`config.mk`:
```
export PLATFORM = ihp-sg13g2
export DESIGN_NAME = fetch_unit
export DESIGN_NICKNAME = d
export VERILOG_FILES = /design/src/rtl/fetch_unit_pkg.sv /design/src/rtl/fetch_fifo.sv /design/src/rtl/fetch_unit.sv
export SDC_FILE = /design/constraint.sdc
export NUM_CORES = 1
export LEC_CHECK = 0
export BUFFER_PORTS_ARGS = -buffer_cell sg13g2_buf_2
export CAP_MARGIN = 20
export CORE_MARGIN = 30
export CORE_UTILIZATION = 52
export CTS_CLUSTER_DIAMETER = 40
export DETAILED_ROUTE_END_ITERATION = 8
export PLACE_DENSITY = 0.76
export RECOVER_POWER = 50
export SYNTH_ARGS = -nofsm -noshare
export SYNTH_HDL_FRONTEND = slang
export SYNTH_SLANG_ARGS = --single-unit
export TNS_END_PERCENT = 1
```
`constraint.sdc`:
```
create_clock -name clk -period 1.2 [get_ports clk]
set_input_delay 0.06 -clock clk [delete_from_list [all_inputs] [get_ports clk]]
set_output_delay 0.06 -clock clk [all_outputs]
set_load 0.01 [all_outputs]
```
`src/rtl/fetch_unit_pkg.sv`:
```
// fetch_unit_pkg
// Shared definitions for the instruction fetch stage: data-path widths, the
// default reset PC, the fetch FSM state encoding and a word-align helper.
package fetch_unit_pkg;

  localparam int XLEN        = 32;
  localparam int INSTR_BYTES = 4;

  localparam logic [XLEN-1:0] DEFAULT_RESET_PC = 32'h0000_0000;

  typedef enum logic {
    BOOT = 1'b0,
    RUN  = 1'b1
  } fetch_state_e;

  // Clears the byte-offset bits so the address points at a whole instruction.
  function automatic logic [XLEN-1:0] word_align(input logic [XLEN-1:0] addr);
    return addr & ~XLEN'(INSTR_BYTES - 1);
  endfunction

endpackage

```
`src/rtl/fetch_fifo.sv`:
```
// fetch_fifo
// Small synchronous in-order FIFO with a zero-latency head output.
// Ports:
//   clk, rst_n      clock, synchronous active-low reset
//   flush_i         empties the FIFO; push and pop are ignored that cycle
//   push_i/data_i   write an entry (accepted when not full, or full and popping)
//   pop_i           remove the head entry (ignored when empty)
//   head_o          current head entry
//   count_o         number of stored entries
//   empty_o/full_o  occupancy flags
module fetch_fifo #(
  parameter  int WIDTH = 64,
  parameter  int DEPTH = 2,
  localparam int AW    = $clog2(DEPTH),
  localparam int CW    = AW + 1
) (
  input  logic             clk,
  input  logic             rst_n,
  input  logic             flush_i,
  input  logic             push_i,
  input  logic [WIDTH-1:0] push_data_i,
  input  logic             pop_i,
  output logic [WIDTH-1:0] head_o,
  output logic [CW-1:0]    count_o,
  output logic             empty_o,
  output logic             full_o
);

  logic [WIDTH-1:0] mem_q [DEPTH];
  logic [AW-1:0]    wr_ptr_q;
  logic [AW-1:0]    rd_ptr_q;
  logic [CW-1:0]    count_q;
  logic             do_push;
  logic             do_pop;

  assign empty_o = (count_q == '0);
  assign full_o  = (count_q == CW'(DEPTH));
  assign count_o = count_q;
  assign head_o  = mem_q[rd_ptr_q];

  assign do_pop  = pop_i && !empty_o;
  // A pop in the same cycle frees the slot, so a full FIFO can still accept.
  assign do_push = push_i && (!full_o || do_pop);

  always_ff @(posedge clk) begin
    if (!rst_n || flush_i) begin
      wr_ptr_q <= '0;
      rd_ptr_q <= '0;
      count_q  <= '0;
    end else begin
      if (do_push) wr_ptr_q <= wr_ptr_q + AW'(1);
      if (do_pop)  rd_ptr_q <= rd_ptr_q + AW'(1);
      count_q <= count_q + CW'(do_push) - CW'(do_pop);
    end
  end

  // Storage carries no reset; stale contents are never visible past count_q.
  always_ff @(posedge clk) begin
    if (do_push) mem_q[wr_ptr_q] <= push_data_i;
  end

endmodule

```
`src/rtl/fetch_unit.sv`:
```
// fetch_unit
// Instruction fetch stage: owns the PC, issues word requests to instruction
// memory under a credit limit, buffers returned words with their PCs and
// hands them to decode over valid/ready. Redirects flush buffered work and
// mark in-flight responses to be dropped.
// Ports:
//   clk, rst_n                         clock, synchronous active-low reset
//   imem_req_valid/ready/addr          fetch request channel
//   imem_rsp_valid/data                in-order fetch responses
//   redirect_valid/pc                  branch/jump redirect from execute
//   instr_valid/ready                  decode handshake
//   instr, instr_pc, instr_pc_plus4    FIFO head word, its PC and PC+4
module fetch_unit
  import fetch_unit_pkg::*;
#(
  parameter logic [31:0] RESET_PC   = DEFAULT_RESET_PC,
  parameter int          FIFO_DEPTH = 2
) (
  input  logic        clk,
  input  logic        rst_n,
  output logic        imem_req_valid,
  input  logic        imem_req_ready,
  output logic [31:0] imem_req_addr,
  input  logic        imem_rsp_valid,
  input  logic [31:0] imem_rsp_data,
  input  logic        redirect_valid,
  input  logic [31:0] redirect_pc,
  output logic        instr_valid,
  input  logic        instr_ready,
  output logic [31:0] instr,
  output logic [31:0] instr_pc,
  output logic [31:0] instr_pc_plus4
);

  localparam int CW = $clog2(FIFO_DEPTH) + 1;
  localparam int SW = CW + 1;

  fetch_state_e    state_q;
  logic [XLEN-1:0] pc_q;
  logic [CW-1:0]   outstanding_q, outstanding_d;
  logic [CW-1:0]   drop_q;

  logic            run, redirect, credit_ok, req_fire, rsp_drop, rsp_keep;
  logic            fifo_push, fifo_pop, fifo_empty, fifo_full;
  logic [CW-1:0]   fifo_count;
  logic [63:0]     fifo_head;
  logic            pcq_push, pcq_pop, pcq_empty, pcq_full;
  logic [CW-1:0]   pcq_count;
  logic [31:0]     pcq_head;

  assign run      = (state_q == RUN);
  assign redirect = run && redirect_valid;

  // Credits cover both in-flight requests and buffered words, so every
  // response that is kept always finds a free FIFO slot.
  assign credit_ok = (SW'(outstanding_q) + SW'(fifo_count)) < SW'(FIFO_DEPTH);

  assign imem_req_valid = run && !redirect_valid && credit_ok;
  assign imem_req_addr  = pc_q;
  assign req_fire       = imem_req_valid && imem_req_ready;

  assign rsp_drop = imem_rsp_valid && (drop_q != '0);
  assign rsp_keep = imem_rsp_valid && (drop_q == '0);

  // Counts accepted-but-unanswered requests, including those marked for drop.
  assign outstanding_d = outstanding_q + CW'(req_fire) - CW'(imem_rsp_valid);

  // Dropped responses have no PC queue entry: the queue was flushed by the
  // redirect that condemned them.
  assign pcq_push  = req_fire;
  assign pcq_pop   = rsp_keep;
  assign fifo_push = rsp_keep;
  assign fifo_pop  = instr_valid && instr_ready;

  fetch_fifo #(.WIDTH(32), .DEPTH(FIFO_DEPTH)) u_pc_queue (
    .clk        (clk),
    .rst_n      (rst_n),
    .flush_i    (redirect),
    .push_i     (pcq_push),
    .push_data_i(pc_q),
    .pop_i      (pcq_pop),
    .head_o     (pcq_head),
    .count_o    (pcq_count),
    .empty_o    (pcq_empty),
    .full_o     (pcq_full)
  );

  fetch_fifo #(.WIDTH(64), .DEPTH(FIFO_DEPTH)) u_instr_fifo (
    .clk        (clk),
    .rst_n      (rst_n),
    .flush_i    (redirect),
    .push_i     (fifo_push),
    .push_data_i({pcq_head, imem_rsp_data}),
    .pop_i      (fifo_pop),
    .head_o     (fifo_head),
    .count_o    (fifo_count),
    .empty_o    (fifo_empty),
    .full_o     (fifo_full)
  );

  assign instr_valid    = !fifo_empty;
  assign instr          = fifo_head[31:0];
  assign instr_pc       = fifo_head[63:32];
  assign instr_pc_plus4 = instr_pc + XLEN'(INSTR_BYTES);

  always_ff @(posedge clk) begin
    if (!rst_n) begin
      state_q       <= BOOT;
      pc_q          <= RESET_PC;
      outstanding_q <= '0;
      drop_q        <= '0;
    end else begin
      case (state_q)
        BOOT:    state_q <= RUN;
        default: state_q <= RUN;
      endcase
      outstanding_q <= outstanding_d;
      if (redirect) begin
        pc_q   <= word_align(redirect_pc);
        // Everything still in flight after this edge belongs to the old path.
        drop_q <= outstanding_d;
      end else begin
        if (req_fire) pc_q   <= pc_q + XLEN'(INSTR_BYTES);
        if (rsp_drop) drop_q <= drop_q - CW'(1);
      end
    end
  end

  a_rsp_has_request: assert property (@(posedge clk) disable iff (!rst_n)
    imem_rsp_valid |-> (outstanding_q != '0));
  a_counters_bounded: assert property (@(posedge clk) disable iff (!rst_n)
    (outstanding_q <= CW'(FIFO_DEPTH)) && (drop_q <= outstanding_q));
  a_pcq_tracks_live: assert property (@(posedge clk) disable iff (!rst_n)
    pcq_count == (outstanding_q - drop_q));
  a_pcq_has_entry: assert property (@(posedge clk) disable iff (!rst_n)
    rsp_keep |-> !pcq_empty);
  a_no_overflow: assert property (@(posedge clk) disable iff (!rst_n)
    !(fifo_push && fifo_full && !fifo_pop) && !(pcq_push && pcq_full && !pcq_pop));

endmodule
```
**After elaboration in Yosys (flattened, before gate mapping)**

Memories as Yosys holds them, arrays and structs flattened. A register that Yosys moved wholly into a read port is not among the register bits.
Index checks and enable logic that the tools add are counted.

- Add/subtract/negate cells: 14
- Order comparisons: 1
- Equality and inequality tests: 2
- Mux-type cells: 13
- Bitwise gates (word level): 1
- Reduce and logical (&&, ||, !) cells: 27

Operators by type and width:

| kind | number |
|---|---|
| $add A32 B3 Y32 const B | 2 |
| $mux W32 | 2 |
| $logic_and A1 B1 Y1 | 11 |
| $mux W1 | 9 |
| $add A2 B1 Y2 | 3 |
| $logic_not A1 Y1 | 6 |
| $logic_not A2 Y1 | 3 |
| $reduce_bool A2 Y1 | 3 |
| $sub A2 B1 Y2 | 3 |
| $add A1 B1 Y1 const B | 4 |
| $eq A2 B2 Y1 const B | 2 |
| $mux W2 | 2 |
| $add A2 B2 Y3 | 1 |
| $logic_or A1 B1 Y1 | 3 |
| $lt A3 B2 Y1 const B | 1 |
| $reduce_or A2 Y1 | 1 |
| $sub A2 B1 Y2 const B | 1 |
| $not A1 Y1 | 1 |

- Register bits after elaboration: 45
- Bits in writable memories: 192
- Input bits: 70
- Output and inout bits: 130
- Word-level logic and storage cells: 71
- Memories kept: 2

Memories:

| memory | depth | bits a word | read ports | clocked after Yosys merged registers in | write ports | line | source |
|---|---|---|---|---|---|---|---|
| u_instr_fifo.mem_q | 2 | 64 | 1 | 1 | 1 | fetch_fifo.sv:29 | `logic [WIDTH-1:0] mem_q [DEPTH];` |
| u_pc_queue.mem_q | 2 | 32 | 1 | 1 | 1 | fetch_fifo.sv:29 |  |

**Longest topological paths before layout**

Gate-level depths: netlist (run 1).

- Depth in word-level cells: 8
- Gate-level depth with buffers: 10
- Gate-level depth less buffers: 5

**Hierarchy**

Synthesis (run 1) repeated with hierarchy kept, for this count alone.

- Cells, all modules: 934
- Area, all modules: 21,601.8 um^2

Modules (own cells, without submodules):

| module | instances | cells each | area an instance (um^2) | seq. area each (um^2) |
|---|---|---|---|---|
| fetch_fifo (u_instr_fifo) | 1 | 380 | 10,915.4 | 6,515.5 |
| fetch_fifo (u_pc_queue) | 1 | 208 | 5,780.7 | 3,380.2 |
| fetch_unit | 1 | 346 | 4,905.7 | 1,714.6 |

**Least setup slack after synthesis (run 1)**

No wires, ideal clock.

- Path kind: register to output
- Start: register (tool-made name)
- End: output port instr_pc_plus4[30]
- Data arrival time: 1.200 ns
- Data required time: 1.140 ns
- Setup slack: -0.060 ns
- Stages on the path, launching flop included: 11
- Path buffers: 5
- Cell sequence: dfrbpq_1 > buf_16 > buf_16 > nand4_1 > o21ai_1 > buf_4 > nand4_1 > buf_2 > buf_4 > nor4_2 > xor2_1

RTL lines:

| element | line | source |
|---|---|---|
| to (decl) | fetch_unit.sv:32 | `output logic [31:0] instr_pc_plus4` |

==> results of run 1 <==
==> sequential cells by signal, indices dropped and copies added, names as in the netlist, named ones only <==
register and count:
u_instr_fifo.wr_ptr_q 1, run 1, u_instr_fifo.mem_q 124, u_pc_queue.mem_q 60, u_instr_fifo.count_o 2, u_pc_queue.wr_ptr_q 1, u_pc_queue.count_o 2, outstanding_q 2
drop_q 2, u_instr_fifo.rd_ptr_q 1, imem_req_addr 30, u_pc_queue.rd_ptr_q 1
==> final cells by class <==
cell class / count / area, sq um / area share, %
flip-flops and latches: 229 / 11200 / 37.0
multi-input cells: 642 / 8840 / 29.1
repair buffers: 471 / 5470 / 18.0
clock buffers: 69 / 2800 / 9.24
tie cells: 235 / 1710 / 5.62
clock inverters: 24 / 185 / 0.610
inverters: 22 / 123 / 0.407
==> kinds of logic after synthesis <==
kind of cell | count (synthesis)
DFF | 229
xor gates and xnor gates | 39
AOI/OAI and AO/OA | 88
other | 2
buffers and inverters | 116
and+or+nand+nor | 241
muxes | 274
==> stage by stage <==
stage / utilization (%) / std cells
floorplan: - / 1222
global route: 75.5 / 1692
CTS: 74.4 / 1682
detailed placement: 63.6 / 1526
global placement: 63.6 / 1526
finish: 75.5 / 1692
==> critical path, delay by kind of cell, from the launching register on <==
| family | cells | cell delay [ns] |
|---|---|---|
| flops | 1 | 0.21 |
| simple gates | 3 | 0.39 |
| xor+xnor | 1 | 0.15 |
| mux | 1 | 0.14 |
| buf+inv | 4 | 0.42 |
==> Yosys cell counts, types with 3 or more instances <==
library cell,n,area share (%)
mux2_1,272,23
dfrbpq_1,229,53
nand2_1,51,1.8
buf_2,41,1.8
a21oi_1,34,1.5
nor2_1,34,1.2
o21ai_1,33,1.4
buf_1,31,1.1
nand4_1,27,1.4
nor3_1,27,1.2
nand3_1,23,0.99
inv_1,22,0.57
xnor2_1,22,1.5
and2_1,18,0.78
xor2_1,17,1.2
buf_4,13,0.90
a22oi_1,11,0.57
nor2b_1,11,0.47
nand2b_1,10,0.43
nand3b_1,8,0.48
nor4_1,7,0.36
a221oi_1,6,0.41
and3_1,6,0.36
buf_8,6,0.67
and4_1,5,0.34
a21o_1,3,0.18
buf_16,3,0.65
or2_1,3,0.13
==> metal layers <==
metal	vias up	GRT usage, %	part of all wire, %
Metal1	4810	-	-
Metal2	4267	23.5	56
Metal3	249	13.5	41
Metal4	2	0.131	3.5
Metal5	-	0	0.016
==> timing repair <==
action                                  CTS  global route
hold endpoints to repair                 93             0
gates resized for setup                  56            59
endpoints found under the setup margin  249           248
setup buffers                             1            10
pin swaps                                10            18
hold buffers                             62             0
==> path summary, 6_finish.rpt <==
check | startpoint | end
setup / recovery | flip-flop | instr_pc_plus4[30]
hold / removal | instr_ready | u_instr_fifo.count_o[1]
setup reg to reg | u_instr_fifo.count_o[1] | u_instr_fifo.mem_q[0][23]
hold reg to reg | u_pc_queue.mem_q[0][2] | u_pc_queue.mem_q[0][2]
==> power groups by stage <==
stage | registers (mW) | logic, mW | clock network, mW
after floorplan | 12.9 | 2.16 | 0
after global routing | 13.1 | 4.41 | 10.9
after global placement | 13.0 | 3.52 | 0
final | 13.0 | 4.08 | 10.5
after CTS | 13.0 | 3.85 | 10.5
after detailed placement | 13.0 | 3.59 | 0
==> flow_summary.toml, run 1 <==
[die]
nWellTaps = 0
io_pins = 200
row_count = 53
core_area_sq_um = 40200
die_w_um = 261
start_util_pct = 52.4
design.die.area_sq_um = 68300
dieHeight_um = 261

[grt]
gr-total-overflow = 0
grt_pass1_vias = 9589
grt_pass1_wl_um = 71900
grt_max_degree = 9
antenna_found_initial = 0
track_usage_pct = 9.03

[timing]
finalSetupViolCount = 249
tightest_slew_ns = 0.239
maxSlewHeadroom_pct = 90.5
post-route-min-period_ns = 1.70
setup_ws_ns = -0.499
finalSetupTns_ns = -26.84
drv_slew = 0
fmax_ghz = 0.588
drv_fanout = 0
rsz0062_at_grt = "true"
hold_violations = 0
hold_ws_ns = 0.0390
fin_skew_ns = 0.0111
finalCritPeriodShare_pct = 142

[worst_hold_path]
min_path_cells = 4
holdCritPathClass = "input pin to flip-flop"

[run]
cap_violations = 0

[logic_synthesis]
synth_mux_area_share_pct = 23.6
avgSynthCellArea_sq_um = 21.3
ys_warn_count = 1
synth_area_sq_um = 21100
ys_ff_latch = 229
synth_comb_area_leader = "multiplexers"
ys_seq_area_share_pct = 53.3
synthXorXnorAreaFrac_pct = 2.69
synth_simple_gate_area_share_pct = 10.6
synthCells = 989
synth-compound-area-share_pct = 4.12
ys.flop_type = "dfrbpq_1"
ys_types = 39

[placed_design]
portBuffers = 191
hpwl_um = 34700
gp_congestion = 0.562
dpl_cell_area_sq_um = 25600
pre_cts_slack_ns = -0.170

[clock_tree]
cts_max_level = 3
insertion_delay_ns = 0.32
clk_pin_slew_ns = 0.03
cts_tree = "done"
cts_sinks = 229
root_buffer = "buf_8"
clock_path_buffers = 3
numCtsBuffers = 54

[route]
wl_metal4_um = 1740
routed_wl_um = 49100
dr_total_vias = 9328
first_iter_violations = 597
drtPass1Iterations = 6
drc = 0
vias_per_cell = 5.51
ant_nets = 0
metal2_length_um = 27200
wl_per_cell_um = 29.0
dr_wl_metal3_um = 20100

[setup_path]
worstPathCellList = "buf_8, buf_2, mux2_1, and2_2, nand4_1, buf_4, nor4_2, xor2_1, buf_2"
crit_fanout = 8
ff2ff_path_depth = 8
slowest_stage = "dfrbpq_2"
path_class = "flip-flop to primary output"
cp.arrival_ns = 1.64
rrSetupSlack_ns = -0.20
critPathMaxStageDelay_ns = 0.21
crit_top_cell = "buf_2"
cp-end-kind = "primary output"
critical_path_required_ns = 1.14
start_kind = "flip-flop"

[power]
p_sw_mw = 5.37
p_total_mw = 27.6
combPwrFrac_pct = 14.8
pwr-share-seq_pct = 47.1
p_int_mw = 22.2
p_per_area_nw_per_um2 = 910
ir_drop_uv = 24200
clockPowerShare_pct = 38.1
switching_share_pct = 19.5
power_leakage_nw = 921

[cells_and_area]
drive_gt1_share_pct = 22.9
finalInstanceArea_sq_um = 30300
mostFrequentLayoutCells = "mux2_1, tiehi, dfrbpq_1"
nNetsFinal = 1725
num_antenna_cells = 0
syn2layout_area_growth_pct = 44.1
mostFrequentLayoutCell = "mux2_1"
fillCellCount = 1501

[run_status]
failed_checks = "setup timing"
status = "complete, but fails checks"
No activity file was read; power rests on OpenSTA's default activity.
==> run 2, diff against run 1 <==
--- a/config.mk
+++ b/config.mk
@@ -7,11 +7,14 @@
 export LEC_CHECK = 0
 export BUFFER_PORTS_ARGS = -buffer_cell sg13g2_buf_2
 export CAP_MARGIN = 20
+export CELL_PAD_IN_SITES_DETAIL_PLACEMENT = 1
+export CELL_PAD_IN_SITES_GLOBAL_PLACEMENT = 1
 export CORE_MARGIN = 30
-export CORE_UTILIZATION = 52
+export CORE_UTILIZATION = 44
+export CTS_BUF_LIST = sg13g2_buf_4 sg13g2_buf_8
 export CTS_CLUSTER_DIAMETER = 40
 export DETAILED_ROUTE_END_ITERATION = 8
-export PLACE_DENSITY = 0.76
+export PLACE_DENSITY = 0.77
 export RECOVER_POWER = 50
 export SYNTH_ARGS = -nofsm -noshare
 export SYNTH_HDL_FRONTEND = slang
==> run 2 against run 1 <==
The run still ends with setup timing unresolved; cell count rose by 2.1%; total power fell by 11%; clock-buffer cell count rose by 8.
==> flow_summary.toml, run 2 (synthesis results as in run 1) <==
[run_status]
status = "complete, but fails checks"
failed_checks = "setup timing"

[route]
ant_nets = 0
dr_total_vias = 9279
dr_wl_metal3_um = 21000
drtPass1Iterations = 5
metal2_length_um = 30300
wl_metal4_um = 643
first_iter_violations = 422
topRoutingLayerUsed = "Metal4"
wl_per_cell_um = 30.1
vias_per_cell = 5.37
drc = 0
routed_wl_um = 51900

[timing]
post-route-min-period_ns = 1.77
setup_ws_ns = -0.573
finalSetupViolCount = 118
drv_slew = 0
rsz0062_at_grt = "true"
finalSetupTns_ns = -19.10
maxSlewHeadroom_pct = 90.8
finalCritPeriodShare_pct = 148
drv_fanout = 0
tightest_slew_ns = 0.232
hold_violations = 0
fin_skew_ns = 0.00857
fmax_ghz = 0.564

[die]
design.die.area_sq_um = 77700
nWellTaps = 0
dieHeight_um = 279
core_area_sq_um = 47100
row_count = 57
io_pins = 200
die_w_um = 279
start_util_pct = 44.8

[clock_tree]
numCtsBuffers = 61
insertion_delay_ns = 0.29
cts_sinks = 229
clock_path_buffers = 3
cts_tree = "done"
cts_max_level = 3
clk_pin_slew_ns = 0.03
root_buffer = "buf_8"

[cells_and_area]
finalInstanceArea_sq_um = 29400
syn2layout_area_growth_pct = 39.8
drive_gt1_share_pct = 24.3
mostFrequentLayoutCell = "mux2_1"
regMostFlops = "u_instr_fifo.mem_q"
fin_cells = 1727
nNetsFinal = 1753
largest_register_ffs = 124
mostFrequentLayoutCells = "mux2_1, tiehi, dfrbpq_1"
num_antenna_cells = 0

[worst_hold_path]
min_from = "redirect_pc[28]"
holdCritPathClass = "input pin to flip-flop"
min_path_cells = 3
hold_end = "imem_req_addr[28]"

[setup_path]
cp-end-kind = "primary output"
critPathMaxStageDelay_ns = 0.20
worstPathCellList = "buf_8, buf_16, buf_16, mux2_1, and2_1, nand4_1, buf_4, nor4_2, xor2_1, buf_2"
r2r-end = "imem_req_addr[17]"
crit_top_cell = "buf_16"
slowest_stage = "dfrbpq_2"
rrSetupSlack_ns = -0.15
start_kind = "flip-flop"
ff2ff_path_depth = 7
crit_fanout = 8
r2r-start = "run"
cp.arrival_ns = 1.71
path_class = "flip-flop to primary output"
critical_path_required_ns = 1.14

[grt]
grt_pass1_wl_um = 76600
grt_max_degree = 9
antenna_found_initial = 0
track_usage_pct = 8.54
grt_pass1_vias = 9941
gr-total-overflow = 0

[placed_design]
dp_cells = 1531
dpl_cell_area_sq_um = 25600
gp_congestion = 0.544
portBuffers = 191
hpwl_um = 38300
pre_cts_slack_ns = -0.216

[power]
p_per_area_nw_per_um2 = 837
power_leakage_nw = 1160
ir_drop_uv = 13100

[run]
cap_violations = 0
run 2: layer usage:
layer   vias to the layer above  track usage [%]
Metal1                     4873                -
Metal2                     4281             22.7
Metal3                      125             12.4
Metal4                        0           0.0443
Metal5                        -                0
run 2: where the power goes:
group | switching [mW] | internal (mW)
clock | 2.69 | 4.86
sequential | 0.584 | 12.4
combinational | 1.78 | 2.35
total | 5.05 | 19.6
run 2: critical path: cells and delay by family (launching register included):
kind | cells | cell delay (ns)
buffers and inverters | 5 | 0.49
and+or+nand+nor | 3 | 0.42
DFF | 1 | 0.20
xor gates and xnor gates | 1 | 0.17
muxes | 1 | 0.15
run 2: how the worst max path moves through the flow:
| stage | end | slack (ns) |
|---|---|---|
| 6_report | instr_pc_plus4[30] | -0.57 |
| 5_1_grt | instr_pc_plus4[30] | -0.69 |
| 4_1_cts | instr_pc_plus4[13] | -0.51 |
| 3_5_place_dp | instr_pc_plus4[24] | -0.22 |
| 3_3_place_gp | instr_pc_plus4[13] | -0.14 |
| 2_1_floorplan | instr_pc_plus4[30] | -0.04 |
run 2: what timing repair did:
action / in CTS / in global routing
gates cloned: 0 / 0
gates resized for setup: 62 / 50
pin swaps: 13 / 18
hold buffers: 52 / 1
setup buffers: 25 / 13
endpoints found under the setup margin: 196 / 249
hold endpoints to repair: 84 / 1
run 2: area by class of cell:
class | instances | area, sq um
clock buffers | 77 | 1820
clock inverters | 30 | 258
fillers | 2891 | 17600
inverters | 22 | 120
multi-input cells | 642 | 8810
flip-flops and latches | 229 | 11200
tie cells | 235 | 1710
repair buffers | 492 | 5500
run 2: stage by stage:
step           total power, mW  utilization [%]  hold slack, ns
2_1_floorplan             15.0                -          0.0922
3_3_place_gp              16.6             54.5           0.225
3_5_place_dp              16.7             54.5           0.225
4_1_cts                   24.5             61.9         0.00116
5_1_grt                   25.5             62.6         0.00211
6_report                  24.6             62.6          0.0211
==> run 3, diff against run 2 <==
--- a/config.mk
+++ b/config.mk
@@ -10,11 +10,11 @@
 export CELL_PAD_IN_SITES_DETAIL_PLACEMENT = 1
 export CELL_PAD_IN_SITES_GLOBAL_PLACEMENT = 1
 export CORE_MARGIN = 30
-export CORE_UTILIZATION = 44
+export CORE_UTILIZATION = 25
 export CTS_BUF_LIST = sg13g2_buf_4 sg13g2_buf_8
 export CTS_CLUSTER_DIAMETER = 40
 export DETAILED_ROUTE_END_ITERATION = 8
-export PLACE_DENSITY = 0.77
+export PLACE_DENSITY = 0.47
 export RECOVER_POWER = 50
 export SYNTH_ARGS = -nofsm -noshare
 export SYNTH_HDL_FRONTEND = slang
==> constraint.sdc (replaced) <==
create_clock -name clk -period 1.2 [get_ports clk]
set_input_delay 0.24 -clock clk [delete_from_list [all_inputs] [get_ports clk]]
set_output_delay 0.24 -clock clk [all_outputs]
set_load 0.01 [all_outputs]
==> run 3 against run 2 <==
The run ends with fanout limit, setup timing unresolved; final area is 1.7% higher; clock power grew 24%; maximum frequency fell by 4.2%; sequential cell count stayed put; clock skew grew 0.0042 ns; clock-buffer cell count grew 26; first-iteration DRC count down 38%.
==> flow_summary.toml, run 3 (synthesis results as in run 1) <==
[run_status]
status = "complete, but fails checks"
failed_checks = "fanout limit, setup timing"

[die]
die_w_um = 350
start_util_pct = 25.3
nWellTaps = 0
row_count = 76
design.die.area_sq_um = 123000
io_pins = 200
dieHeight_um = 350
core_area_sq_um = 83300

[cells_and_area]
finalInstanceArea_sq_um = 29900
largest_register_ffs = 124
syn2layout_area_growth_pct = 42.1
mostFrequentLayoutCell = "mux2_1"
fillCellCount = 5738
regMostFlops = "u_instr_fifo.mem_q"
num_antenna_cells = 0
mostFrequentLayoutCells = "mux2_1, tiehi, dfrbpq_1"
drive_gt1_share_pct = 27.8
nNetsFinal = 1769
fin_cells = 1751
fin_util_pct = 35.9

[clock_tree]
numCtsBuffers = 87
insertion_delay_ns = 0.34
cts_tree = "done"
clk_pin_slew_ns = 0.03
clock_path_buffers = 3
ctsHoldBuffers = 0
cts_max_level = 4
cts_sinks = 229
root_buffer = "buf_8"

[power]
switching_share_pct = 19.8
p_per_area_nw_per_um2 = 885
power_leakage_nw = 3420
p_sw_mw = 5.25
pwr-share-seq_pct = 48.6
clockPowerShare_pct = 35.4
p_total_mw = 26.5
combPwrFrac_pct = 16.0
p_int_mw = 21.2
ir_drop_uv = 12500

[setup_path]
crit_fanout = 8
start_kind = "flip-flop"
worstPathCellList = "buf_8, buf_16, mux2_1, and2_2, nand4_1, buf_4, buf_4, nor3_2, xor2_1, buf_2"
slowest_stage = "dfrbpq_2"
cp-end-kind = "primary output"
cp.arrival_ns = 1.61
crit_top_cell = "buf_4"
critical_path_required_ns = 0.96
path_class = "flip-flop to primary output"
critPathMaxStageDelay_ns = 0.20

[timing]
finalSetupViolCount = 239
fmax_ghz = 0.540
drv_slew = 0
tightest_slew_ns = 0.245
maxSlewHeadroom_pct = 90.2
hold_ws_ns = 0.0634
setup_ws_ns = -0.651
drv_fanout = 1
rsz0062_at_grt = "true"
post-route-min-period_ns = 1.85
hold_violations = 0
finalSetupTns_ns = -30.51
fin_skew_ns = 0.0128
finalCritPeriodShare_pct = 154

[grt]
grt_max_degree = 17
grt_pass1_wl_um = 77500
gr-total-overflow = 0
track_usage_pct = 5.62
grt_pass1_vias = 10200
antenna_found_initial = 0

[placed_design]
dpl_cell_area_sq_um = 26400
gp_congestion = 0.526
dp_cells = 1600
portBuffers = 191
hpwl_um = 42300
pre_cts_slack_ns = -0.374

[route]
metal2_length_um = 27300
first_iter_violations = 262
wl_metal4_um = 155
drtPass1Iterations = 4
routed_wl_um = 52900
ant_nets = 0
vias_per_cell = 5.05
dr_wl_metal3_um = 25500
drc = 0
dr_total_vias = 8839
wl_per_cell_um = 30.2

[run]
cap_violations = 0

[worst_hold_path]
holdCritPathClass = "input pin to flip-flop"
[run 3: cell types whose count changed in the layout (fill, tap and decap cells not counted), moves of 4 or more]
cell | before | now
dlygate4sd3_1 | 53 | 0
buf_8 | 110 | 147
inv_1 | 26 | 44
buf_2 | 204 | 220
inv_4 | 10 | 0
buf_4 | 17 | 26
mux2_1 | 265 | 260
mux2_2 | 9 | 14
buf_1 | 174 | 178
[run 3: repair_timing]
item,in CTS,in global routing
gates resized for setup,62,74
pin swaps,17,15
setup endpoints to repair,264,301
setup buffers,8,2
[run 3: final cells by class]
class	count	area, sq um	share of cell area [%]
Clock buffer	103	2430	8.12
Clock inverter	38	236	0.788
Inverter	22	120	0.400
Multi-Input combinational cell	642	8880	29.7
Sequential cell	229	11200	37.5
Tie cell	235	1710	5.70
Timing Repair Buffer	482	5340	17.8
[run 3: power groups by stage]
| stage | Clock, mW | Sequential (mW) | Combinational [mW] |
|---|---|---|---|
| floorplan | 0 | 12.9 | 2.16 |
| global placement | 0 | 13.0 | 4.00 |
| detailed placement | 0 | 13.0 | 4.02 |
| CTS | 9.52 | 12.9 | 4.21 |
| global route | 9.93 | 13.0 | 4.70 |
| finish | 9.37 | 12.9 | 4.25 |
[run 3: worst max-delay path: cells and delay by family, from the launching register on]
| family | cells | cell delay [ns] |
|---|---|---|
| xor+xnor | 1 | 0.12 |
| buf+inv | 5 | 0.48 |
| mux | 1 | 0.14 |
| simple gates | 3 | 0.33 |
| flops | 1 | 0.20 |
[run 3: metal layers]
metal | part of all wire (%) | global-route usage (%) | vias to the layer above
Metal1 | - | - | 4918
Metal2 | 52 | 12.7 | 3906
Metal3 | 48 | 9.98 | 15
Metal4 | 0.29 | 0 | 0
Metal5 | 0 | 0 | -
[run 3: final timing paths]
| kind | cells after the start | to | slack (ns) | startpoint |
|---|---|---|---|---|
| min | 3 | imem_req_addr[22] | 0.06 | redirect_pc[22] |
| max | 10 | instr_pc_plus4[23] | -0.65 | flip-flop |
| max reg2reg | 8 | u_instr_fifo.mem_q[0][41] | -0.07 | drop_q[0] |
| min reg2reg | 1 | u_instr_fifo.mem_q[0][60] | 0.31 | u_instr_fifo.mem_q[0][60] |
